`src/rtl/priority_encoder_pkg.sv`:
```
// -----------------------------------------------------------------------------
// priority_encoder_pkg
//
// Purpose : Shared sizing constants for the registered priority encoder.
//           PENC_WIDTH is the default request-vector width and PENC_OUT_W is
//           the matching encoded-index width.
//
// Ports   : none (package)
// -----------------------------------------------------------------------------
package priority_encoder_pkg;

    localparam int PENC_WIDTH = 256;
    localparam int PENC_OUT_W = $clog2(PENC_WIDTH);

endpackage : priority_encoder_pkg

```
`src/rtl/priority_encoder_if.sv`:
```
// -----------------------------------------------------------------------------
// priority_encoder_if
//
// Purpose : Bundles the request vector and the registered encoder result.
//
// Signals : in    [WIDTH-1:0] request vector, bit i set = index i requests
//           out   [OUT_W-1:0] registered index of highest set bit of in
//           valid             registered, 1 when in had any bit set
//
// Modports: master - request producer / result consumer (drives in)
//           slave  - the encoder (reads in, drives out and valid)
// -----------------------------------------------------------------------------
interface priority_encoder_if
    import priority_encoder_pkg::*;
#(
    parameter int WIDTH = PENC_WIDTH,
    parameter int OUT_W = $clog2(WIDTH)
);

    logic [WIDTH-1:0] in;
    logic [OUT_W-1:0] out;
    logic             valid;

    modport master (
        output in,
        input  out,
        input  valid
    );

    modport slave (
        input  in,
        output out,
        output valid
    );

endinterface : priority_encoder_if

```
`src/rtl/priority_encoder_node.sv`:
```
// -----------------------------------------------------------------------------
// priority_encoder_node
//
// Purpose : One merge node of the priority-encoder reduction tree. Combines
//           the (valid, index) pairs of an upper and a lower half into the
//           (valid, index) pair of the whole, upper half taking priority.
//
// Ports   : hi_i   [K:0]   upper-half pair, {valid, index[K-1:0]}
//           lo_i   [K:0]   lower-half pair, {valid, index[K-1:0]}
//           pair_o [K+1:0] merged pair, {valid, index[K:0]}
//
// With K = 0 the inputs are raw request bits (a valid with no index).
// -----------------------------------------------------------------------------
module priority_encoder_node
    import priority_encoder_pkg::*;
#(
    parameter int K = 0
) (
    input  logic [K:0]   hi_i,
    input  logic [K:0]   lo_i,
    output logic [K+1:0] pair_o
);

    logic hi_vld;
    logic lo_vld;

    assign hi_vld = hi_i[K];
    assign lo_vld = lo_i[K];

    generate
        if (K == 0) begin : g_leaf
            // Raw bits: the new index MSB is simply "upper bit set".
            assign pair_o = {hi_vld | lo_vld, hi_vld};
        end else begin : g_merge
            // Upper half wins whenever it has any request; its index gets
            // MSB=1, otherwise the lower index is passed with MSB=0.
            assign pair_o = {hi_vld | lo_vld,
                             hi_vld,
                             hi_vld ? hi_i[K-1:0] : lo_i[K-1:0]};
        end
    endgenerate

endmodule : priority_encoder_node

```
`src/rtl/priority_encoder.sv`:
```
// -----------------------------------------------------------------------------
// priority_encoder
//
// Purpose : Registered priority encoder. Reduces a WIDTH-bit request vector
//           to the index of its highest set bit plus a valid flag, through a
//           log2(WIDTH)-deep tree of merge nodes followed by one register
//           stage. Latency is one clock, throughput one result per clock.
//
// Ports   : clk    system clock, rising edge
//           rst_n  asynchronous active-low reset, clears out and valid
//           bus    priority_encoder_if.slave: in (request), out/valid (result)
//
// WIDTH must be a power of two and at least 2. An all-zero request gives
// out=0, valid=0; a request with only bit 0 set gives out=0, valid=1, so
// consumers must qualify out with valid.
// -----------------------------------------------------------------------------
module priority_encoder
    import priority_encoder_pkg::*;
#(
    parameter int WIDTH = PENC_WIDTH
) (
    input  logic              clk,
    input  logic              rst_n,
    priority_encoder_if.slave bus
);

    localparam int OUT_W = $clog2(WIDTH);

    // Level l holds WIDTH >> (l+1) pairs, each (l+2) bits wide:
    // {valid, index[l:0]}. Level 0 consumes raw request bits.
    generate
        for (genvar l = 0; l < OUT_W; l++) begin : g_lvl
            localparam int NODES  = WIDTH >> (l + 1);
            localparam int IN_W   = l + 1;
            localparam int PAIR_W = l + 2;

            logic [NODES*PAIR_W-1:0] pairs;

            for (genvar n = 0; n < NODES; n++) begin : g_node
                logic [IN_W-1:0] hi;
                logic [IN_W-1:0] lo;

                if (l == 0) begin : g_from_req
                    assign hi = bus.in[2*n+1];
                    assign lo = bus.in[2*n];
                end else begin : g_from_lvl
                    assign hi = g_lvl[l-1].pairs[(2*n+1)*IN_W +: IN_W];
                    assign lo = g_lvl[l-1].pairs[(2*n)*IN_W   +: IN_W];
                end

                priority_encoder_node #(
                    .K (l)
                ) u_node (
                    .hi_i   (hi),
                    .lo_i   (lo),
                    .pair_o (pairs[n*PAIR_W +: PAIR_W])
                );
            end
        end
    endgenerate

    // ---- tree root -> output register ----
    logic [OUT_W-1:0] out_d;
    logic [OUT_W-1:0] out_q;
    logic             valid_d;
    logic             valid_q;

    assign {valid_d, out_d} = g_lvl[OUT_W-1].pairs;

    always_ff @(posedge clk or negedge rst_n) begin
        if (!rst_n) begin
            out_q   <= '0;
            valid_q <= 1'b0;
        end else begin
            out_q   <= out_d;
            valid_q <= valid_d;
        end
    end

    assign bus.out   = out_q;
    assign bus.valid = valid_q;

endmodule : priority_encoder

```
`src/flat_wrapper.sv`:
```
// flat-port wrapper written by rule: the top's interface ports become plain ports
module priority_encoder_flat import priority_encoder_pkg::*;
#(
    parameter int WIDTH = PENC_WIDTH
)
  (clk, rst_n, bus_in, bus_out, bus_valid);
  priority_encoder_if #(.WIDTH(WIDTH)) bus_i ();
  input  logic clk;
  input  logic rst_n;
  input wire logic [$bits(bus_i.in)-1:0] bus_in;
  output wire logic [$bits(bus_i.out)-1:0] bus_out;
  output wire logic [$bits(bus_i.valid)-1:0] bus_valid;
  assign bus_i.in = bus_in;
  assign bus_out = bus_i.out;
  assign bus_valid = bus_i.valid;
  priority_encoder #(.WIDTH(WIDTH)) u_core (.clk(clk), .rst_n(rst_n), .bus(bus_i));
endmodule
```
`config.mk`:
```
export PLATFORM = ihp-sg13g2
export DESIGN_NAME = priority_encoder_flat
export DESIGN_NICKNAME = d
export VERILOG_FILES = /design/src/rtl/priority_encoder_pkg.sv /design/src/rtl/priority_encoder_if.sv /design/src/rtl/priority_encoder_node.sv /design/src/rtl/priority_encoder.sv /design/src/flat_wrapper.sv
export SDC_FILE = /design/constraint.sdc
export NUM_CORES = 1
export LEC_CHECK = 0
export ABC_AREA = 0
export BUFFER_PORTS_ARGS = -buffer_cell sg13g2_buf_2
export CAP_MARGIN = 30
export CORE_UTILIZATION = 40
export CTS_CLUSTER_DIAMETER = 30
export DETAILED_ROUTE_END_ITERATION = 8
export PLACE_DENSITY_LB_ADDON = 0.12
export SLEW_MARGIN = 30
export SYNTH_ARGS = -nofsm -noshare
export SYNTH_HDL_FRONTEND = slang
export SYNTH_SLANG_ARGS = --single-unit
```
`constraint.sdc`:
```
create_clock -name clk -period 2.7 [get_ports clk]
set_input_delay 0.54 -clock clk [delete_from_list [all_inputs] [get_ports clk]]
set_output_delay 0.54 -clock clk [all_outputs]
set_load 0.005 [all_outputs]
```
`ihp-sg13g2_excerpts/config.mk`:
```
# From ihp-sg13g2/config.mk (excerpt)
# A value set with ?= is a default, which the design's own settings replace.
export DONT_USE_CELLS += \
sg13g2_lgcp_1 \
sg13g2_sighold \
sg13g2_slgcp_1 \
sg13g2_dfrbp_2
export IO_PLACER_V ?= Metal2
export IO_PLACER_H ?= Metal3
export CORE_MARGIN ?= 17.5
export PLACE_DENSITY ?= 0.65
export MIN_ROUTING_LAYER    ?= Metal2
export MAX_ROUTING_LAYER    ?= Metal5
```
`ihp-sg13g2_excerpts/tech.lef`:
```
# From ihp-sg13g2/lef/sg13g2_tech.lef (excerpt)
LAYER Metal1
  TYPE ROUTING ;
  DIRECTION HORIZONTAL ;
  PITCH 0.42 ;
  WIDTH 0.16 ;
END Metal1
LAYER Metal2
  TYPE ROUTING ;
  DIRECTION VERTICAL ;
  PITCH 0.48 ;
  WIDTH 0.20 ;
END Metal2
LAYER Metal3
  TYPE ROUTING ;
  DIRECTION HORIZONTAL ;
  PITCH 0.42 ;
  WIDTH 0.20 ;
END Metal3
LAYER Metal4
  TYPE ROUTING ;
  DIRECTION VERTICAL ;
  PITCH 0.48 ;
  WIDTH 0.20 ;
END Metal4
LAYER Metal5
  TYPE ROUTING ;
  DIRECTION HORIZONTAL ;
  PITCH 0.42 ;
  WIDTH 0.20 ;
END Metal5
# From ihp-sg13g2/lef/sg13g2_stdcell.lef (excerpt)
SITE CoreSite
  CLASS CORE ;
  SIZE 0.48 BY 3.78 ;
END CoreSite
```
`ihp-sg13g2_excerpts/setRC.tcl`:
```
# From ihp-sg13g2/setRC.tcl (excerpt)
# Resistance in kohm and capacitance in pF, per um of wire. Final timing uses extracted values instead.
set_layer_rc -layer Metal2 -resistance 2.53519E-03 -capacitance 1.69121E-04
set_layer_rc -layer Metal3 -resistance 1.54329E-03 -capacitance 1.82832E-04
set_layer_rc -layer Metal4 -resistance 6.31424E-04 -capacitance 1.66454E-04
set_layer_rc -layer Metal5 -resistance 6.84051E-04 -capacitance 8.57431E-05
set_wire_rc -signal -resistance 2.07259E-03 -capacitance 1.73072E-04
set_wire_rc -clock -resistance 2.48603E-03 -capacitance 1.44812E-04
```
`ihp-sg13g2_excerpts/cells.lib`:
```
/* Parts of the Liberty data used for synthesis and timing (excerpt, values as in the source).
   Cells: for some kinds of gate, the type with the most total area after synthesis. Some cells of
   the worst setup path after layout are included. Some of that path's arcs have their delay table,
   with only the index points near the path's slews and loads. Further tables are examples, with
   their first few index points only. Other cells, attributes and tables are omitted. */
/* ihp-sg13g2/lib/sg13g2_stdcell_typ_1p20V_25C.lib */
library (sg13g2_stdcell_typ_1p20V_25C) {
  delay_model : table_lookup;
  capacitive_load_unit (1,pf);
  leakage_power_unit : "1pW";
  time_unit : "1ns";
  voltage_unit : "1V";
  input_threshold_pct_fall : 50;
  input_threshold_pct_rise : 50;
  nom_temperature : 25;
  nom_voltage : 1.2;
  output_threshold_pct_fall : 50;
  output_threshold_pct_rise : 50;
  slew_lower_threshold_pct_fall : 20;
  slew_lower_threshold_pct_rise : 20;
  slew_upper_threshold_pct_fall : 80;
  slew_upper_threshold_pct_rise : 80;
  operating_conditions (sg13g2_stdcell_typ_1p20V_25C) {
    process : 1;
    temperature : 25;
    voltage : 1.2;
  }
  power_lut_template (POWER_7x7ds1) {
    variable_1 : input_transition_time;
    variable_2 : total_output_net_capacitance;
  }
  lu_table_template (TIMING_DELAY_7x7ds1) {
    variable_1 : input_net_transition;
    variable_2 : total_output_net_capacitance;
  }
  cell (sg13g2_a21oi_1) {
    area : 9.072;
    cell_leakage_power : 114.477;
    pin (Y) {
      direction : "output";
      function : "!((A1*A2)+B1)";
    }
    pin (A1) {
      direction : "input";
      capacitance : 0.00301392;
    }
    pin (A2) {
      direction : "input";
      capacitance : 0.00304949;
    }
    pin (B1) {
      direction : "input";
      capacitance : 0.00287829;
    }
  }
  cell (sg13g2_buf_2) {
    area : 9.072;
    pin (X) {
      direction : "output";
      function : "A";
      timing () {
        related_pin : "A";
        timing_sense : positive_unate;
        timing_type : combinational;
        cell_fall (TIMING_DELAY_7x7ds1) {
          index_1 ("0.0186, 0.0966");
          index_2 ("0.001, 0.0468");
          values ( \
            "0.0610477, 0.122568", \
            "0.0973287, 0.160149" \
          );
        }
      }
    }
    pin (A) {
      direction : "input";
      capacitance : 0.00261926;
    }
  }
  cell (sg13g2_nand4_1) {
    area : 10.8864;
    pin (Y) {
      direction : "output";
      function : "!(A*B*C*D)";
      timing () {
        related_pin : "A";
        timing_sense : negative_unate;
        timing_type : combinational;
        cell_fall (TIMING_DELAY_7x7ds1) {
          index_1 ("0.174, 0.3294");
          index_2 ("0.001, 0.0234");
          values ( \
            "0.101703, 0.302745", \
            "0.128065, 0.362824" \
          );
        }
      }
    }
    pin (A) {
      direction : "input";
      capacitance : 0.00287103;
    }
    pin (B) {
      direction : "input";
      capacitance : 0.00301034;
    }
    pin (C) {
      direction : "input";
      capacitance : 0.00302907;
    }
    pin (D) {
      direction : "input";
      capacitance : 0.00299934;
    }
  }
  cell (sg13g2_nor4_1) {
    area : 10.8864;
    cell_leakage_power : 99.7618;
    pin (Y) {
      direction : "output";
      function : "!(A+B+C+D)";
      internal_power () {
        related_pin : "D";
        rise_power (POWER_7x7ds1) {
          index_1 ("0.0186, 0.0966, 0.174");
          index_2 ("0.001, 0.0234, 0.039");
          values ( \
            "0.00387126, 0.00420094, 0.00418836", \
            "0.00368971, 0.00395253, 0.00398547", \
            "0.00379807, 0.00387875, 0.0039153" \
          );
        }
      }
    }
    pin (A) {
      direction : "input";
      capacitance : 0.00298675;
    }
    pin (B) {
      direction : "input";
      capacitance : 0.003003;
    }
    pin (C) {
      direction : "input";
      capacitance : 0.00297233;
    }
    pin (D) {
      direction : "input";
      capacitance : 0.00283259;
    }
  }
  cell (sg13g2_nor4_2) {
    area : 21.7728;
    pin (Y) {
      direction : "output";
      function : "!(A+B+C+D)";
      timing () {
        related_pin : "B";
        timing_sense : negative_unate;
        timing_type : combinational;
        cell_rise (TIMING_DELAY_7x7ds1) {
          index_1 ("0.0186, 0.0966");
          index_2 ("0.001, 0.0468");
          values ( \
            "0.106402, 0.381209", \
            "0.131772, 0.407908" \
          );
        }
      }
    }
    pin (A) {
      direction : "input";
      capacitance : 0.00575888;
    }
    pin (B) {
      direction : "input";
      capacitance : 0.00571716;
    }
    pin (C) {
      direction : "input";
      capacitance : 0.00567206;
    }
    pin (D) {
      direction : "input";
      capacitance : 0.00553397;
    }
  }
  cell (sg13g2_o21ai_1) {
    area : 9.072;
    cell_leakage_power : 126.64;
    pin (Y) {
      direction : "output";
      function : "!((A1+A2)*B1)";
      internal_power () {
        related_pin : "B1";
        rise_power (POWER_7x7ds1) {
          index_1 ("0.0186, 0.0966, 0.174");
          index_2 ("0.001, 0.0234");
          values ( \
            "0.00172614, 0.00224959", \
            "0.00156982, 0.00200902", \
            "0.00172095, 0.00186158" \
          );
        }
      }
    }
    pin (A1) {
      direction : "input";
      capacitance : 0.00337155;
    }
    pin (A2) {
      direction : "input";
      capacitance : 0.0033406;
    }
    pin (B1) {
      direction : "input";
      capacitance : 0.00320963;
    }
  }
  cell (sg13g2_or4_1) {
    area : 14.5152;
    pin (X) {
      direction : "output";
      function : "(A+B+C+D)";
      timing () {
        related_pin : "D";
        timing_sense : positive_unate;
        timing_type : combinational;
        cell_rise (TIMING_DELAY_7x7ds1) {
          index_1 ("0.0186, 0.0966");
          index_2 ("0.001, 0.0234");
          values ( \
            "0.0574762, 0.123888", \
            "0.0945454, 0.161884" \
          );
        }
      }
    }
    pin (A) {
      direction : "input";
      capacitance : 0.00258785;
    }
    pin (B) {
      direction : "input";
      capacitance : 0.00249715;
    }
    pin (C) {
      direction : "input";
      capacitance : 0.00246439;
    }
    pin (D) {
      direction : "input";
      capacitance : 0.00238229;
    }
  }
}
```
==> Cells and area after synthesis, for the excerpt's cell types <==
{ "synth_cells_by_type": {"columns": ["cell", "count", "total_area_um2"], "rows": [
  ["nor4_1", 64, 696.7],
  ["o21ai_1", 66, 598.8],
  ["a21oi_1", 54, 489.9],
  ["nor4_2", 12, 261.3],
  ["or4_1", 16, 232.2],
  ["nand4_1", 5, 54.4],
  ["buf_2", 1, 9.1],
  ["types not in the excerpt (22)", 337, 3276.8],
  ["total", 555, 5619.2]
]} }

==> Worst setup path after layout, arc by arc <==
With extracted wires. A load is pins plus wire; the timer also models wire resistance, so a delay can differ from the table's value at that load.
{ "layout_path_start": {"path_kind": "input to register", "port_arrival_ns": 0.5400} }
{ "layout_path_arcs": {"columns": ["cell", "arc", "edges", "input_wire_delay_ns", "in_slew_ns", "load_cap_pF", "cell_delay_ns"], "rows": [
  ["buf_2", "A to X", "fall to fall", 0.0001, 0.0001, 0.0160, 0.0724],
  ["nor4_2", "B to Y", "fall to rise", 0.0002, 0.0359, 0.0190, 0.2201],
  ["nand4_1", "A to Y", "rise to fall", 0.0004, 0.2112, 0.0196, 0.2812],
  ["nand2b_1", "A_N to Y", "fall to fall", 0.0002, 0.2614, 0.0170, 0.2002],
  ["nor2_2", "A to Y", "fall to rise", 0.0002, 0.1394, 0.0076, 0.0930],
  ["and4_1", "B to X", "rise to rise", 0.0000, 0.0639, 0.0231, 0.2268],
  ["nand2_2", "B to Y", "rise to fall", 0.0004, 0.1153, 0.0321, 0.1399],
  ["a21oi_2", "B1 to Y", "fall to rise", 0.0002, 0.1239, 0.0062, 0.0888],
  ["or4_1", "D to X", "rise to rise", 0.0001, 0.0674, 0.0019, 0.0833]
]} }
{ "layout_path_end": {"arrival_ns": 1.9473, "required_time_ns": 2.7525, "setup_slack_ns": 0.8052} }

==> metrics <==
warnings from Yosys 1; clock buffers created by TritonCTS 3; Final Wtd Congestion 0.609; post-synthesis simple-gate area fraction 58.0%; peak clock frequency supported by timing approximately 0.53 GHz; detailed-routing iteration count for the pre-antenna-repair pass 5; run status finished clean; largest net degree at the start of global routing 8; main combinational cell family by area after synthesis simple AND/OR/NAND/NOR gates; core box area approximately 13,000 um2; startpoint type of the worst setup path primary input; total detailed-routing wirelength approximately 20,000 um; Die Area roughly 24,000 um2; cell area after synthesis approximately 5600 um2; Slew Limit Fails 0; initial core utilization a little over two fifths; CTS tree built; final setup vio count 0; # nets final roughly 1,100; die height between 150 and 200 um; share of the synthesized area in compound gates (AO/OA/AOI/OAI) between 20% and 30%; number of buffers inserted by port buffering about 270; final core utilization approximately three fifths; distinct cell type count of the synthesized netlist 29; buffer levels on the longest clock path 2; drc violations 0; post-detailed-route via-to-cell ratio a little over 6; antenna violations before repair 0; # Taps 0; first-iteration detailed-routing DRC count 299; post-layout minimum cycle time around 1.9 ns; hold buffers post-CTS 0; register bit count reported by yosys 9; category of the most critical setup path in2reg; Critical Path Sink Type register; Pwr Density 66.0 nW/um2; estimated wirelength of the detail-placed design between 15,000 and 20,000 um; Mapped Nets between 800 and 900; Worst Path Max Fanout 6; synthesis-to-finish area growth 43.1%; Main synth FF type dfrbpq_1; CP max-delay cell nand4_1; die width 154 um; total inserted antenna cells 0; setup repair after global routing missed its margin false; clock tree root driver cell buf_4; CP peak stage delay 0.28 ns; mean area per synthesized cell 10.1 um2; proportion of synthesized chip area in sequential cells between 7 and 8%; routed length per placed instance roughly 24 um; total vias in the final route around 5,000; Clock transition at path regs about 0.040 ns; slew at the pin with the worst max-slew slack 0.317 ns; synthesized-area fraction occupied by xor and xnor cells 0%; H-tree depth reported by CTS 1; Critical Path AT 1.95 ns; final cycle utilization of the critical path 70.2%; total routing usage reported by global routing 10.9%; remaining global-route overflow 0; wire length of the first global-routing pass between 30,000 and 40,000 um; count of nets left with antenna violations after detail routing 0; tightest slew margin relative to the limit between 80% and 90%; required time of the critical path ~2.8 ns; critical path launch point bus_in[186]; cell count after synthesis between 500 and 600; number of I/O pins between 200 and 300; maximum vdd ir drop 800 uV; mux share of post-synthesis cell area 0%; pins over their fanout limit 0; number of sinks on the clock net 9; Max Cap Violations 0; Rows 30; Critical Path, Cell by Cell buf_2 -> nor4_2 -> nand4_1 -> nand2b_1 -> nor2_2 -> and4_1 -> nand2_2 -> a21oi_2 -> or4_1; quantity of gates resized following cts 0; worst hold path class in2async; final hold vios 0; final total negative setup slack 0 ns; number of global-route vias before repair 4,971; buffer count from post-CTS setup fixing 0; share of post-route cells with drive strength above 1 34.9%; Leakage Power 366 nW
[path summary, 6_finish.rpt]
kind	endpoint	slack (ns)	depth (start not counted)
max in group asynchronous	u_core.bus.out[5]	1.90	2
min in group clk	u_core.bus.out[1]	0.64	4
worst max-delay path	u_core.bus.out[0]	0.81	9
worst min-delay path	u_core.bus.out[6]	0.55	1
[cell usage in the layout (no fill, tap or decap), types with 16 or more instances in the layout]
| cell | count |
|---|---|
| a21oi_1 | 54 |
| or4_1 | 16 |
| o21ai_1 | 66 |
| nand2_1 | 28 |
| a221oi_1 | 24 |
| nor3_1 | 35 |
| nor4_1 | 64 |
| nand2b_1 | 20 |
| nor2_1 | 67 |
| inv_1 | 55 |
| or2_1 | 25 |
| nor2b_1 | 25 |
| buf_2 | 266 |
[synthesized netlist by cell type (all sizes together) (2+ instances only)]
cell    count  share of area (%)
nor4       76                 17
nor2       69                9.0
o21ai      66                 11
a21oi      56                9.2
inv        54                5.2
nor3       36                5.9
nand2      29                3.8
nor2b      25                4.0
or2        25                4.0
a221oi     24                6.2
nand2b     20                3.2
or4        16                4.1
and2       15                2.4
nand3      10                1.6
dfrbpq      9                7.8
a21o        8                1.8
nand4       5               0.97
and4        4                1.0
buf         4               0.84
or3         2               0.45
[report_power, final]
group / switching (mW) / internal, mW
logic: 0.142 / 0.152
clock network: 0.0279 / 0.0417
registers: 0.000475 / 0.166
[sequential cells by signal, indices dropped and copies added (netlist names)]
register / count
u_core.bus.out: 8
u_core.bus.valid: 1
[layer usage]
layer	wire length, um	up-vias	GRT usage, %
Metal2	10900	2264	28.8
Metal4	687	0	0
Metal3	8440	144	16.3
Metal5	0	-	0
Metal1	-	2605	-
[cell families (layout without fill, tap and decap cells)]
logic type,Yosys count,count (layout)
AOI/OAI and AO/OA,155,155
buffers and inverters,58,325
DFF,9,9
and+or+nand+nor,333,333
[metrics by stage]
stage	hold WS, ns	cells	total power [mW]	area (um2)	worst slack (ns)
after floorplan	0.637	555	0.262	5620	0.891
after global placement	0.718	818	0.447	7990	0.639
after detailed placement	0.719	818	0.458	7990	0.641
after CTS	0.546	822	0.528	8040	0.818
after global routing	0.539	822	0.568	8040	0.649
final	0.547	822	0.530	8040	0.805
[worst max-delay path: cells and delay by family]
kind	cells	cell delay [ns]
AOI/OAI and AO/OA	1	0.09
and+or+nand+nor	7	1.24
buffers and inverters	1	0.07
[cell type report]
| class | count | area (um2) |
|---|---|---|
| flip-flops and latches | 9 | 441 |
| multi-input cells | 488 | 4840 |
| clock buffers | 3 | 43.5 |
| fillers | 823 | 5350 |
| clock inverters | 1 | 5.44 |
| inverters | 54 | 294 |
| repair buffers | 267 | 2420 |
Note: power is estimated with default switching activity, not from simulation.
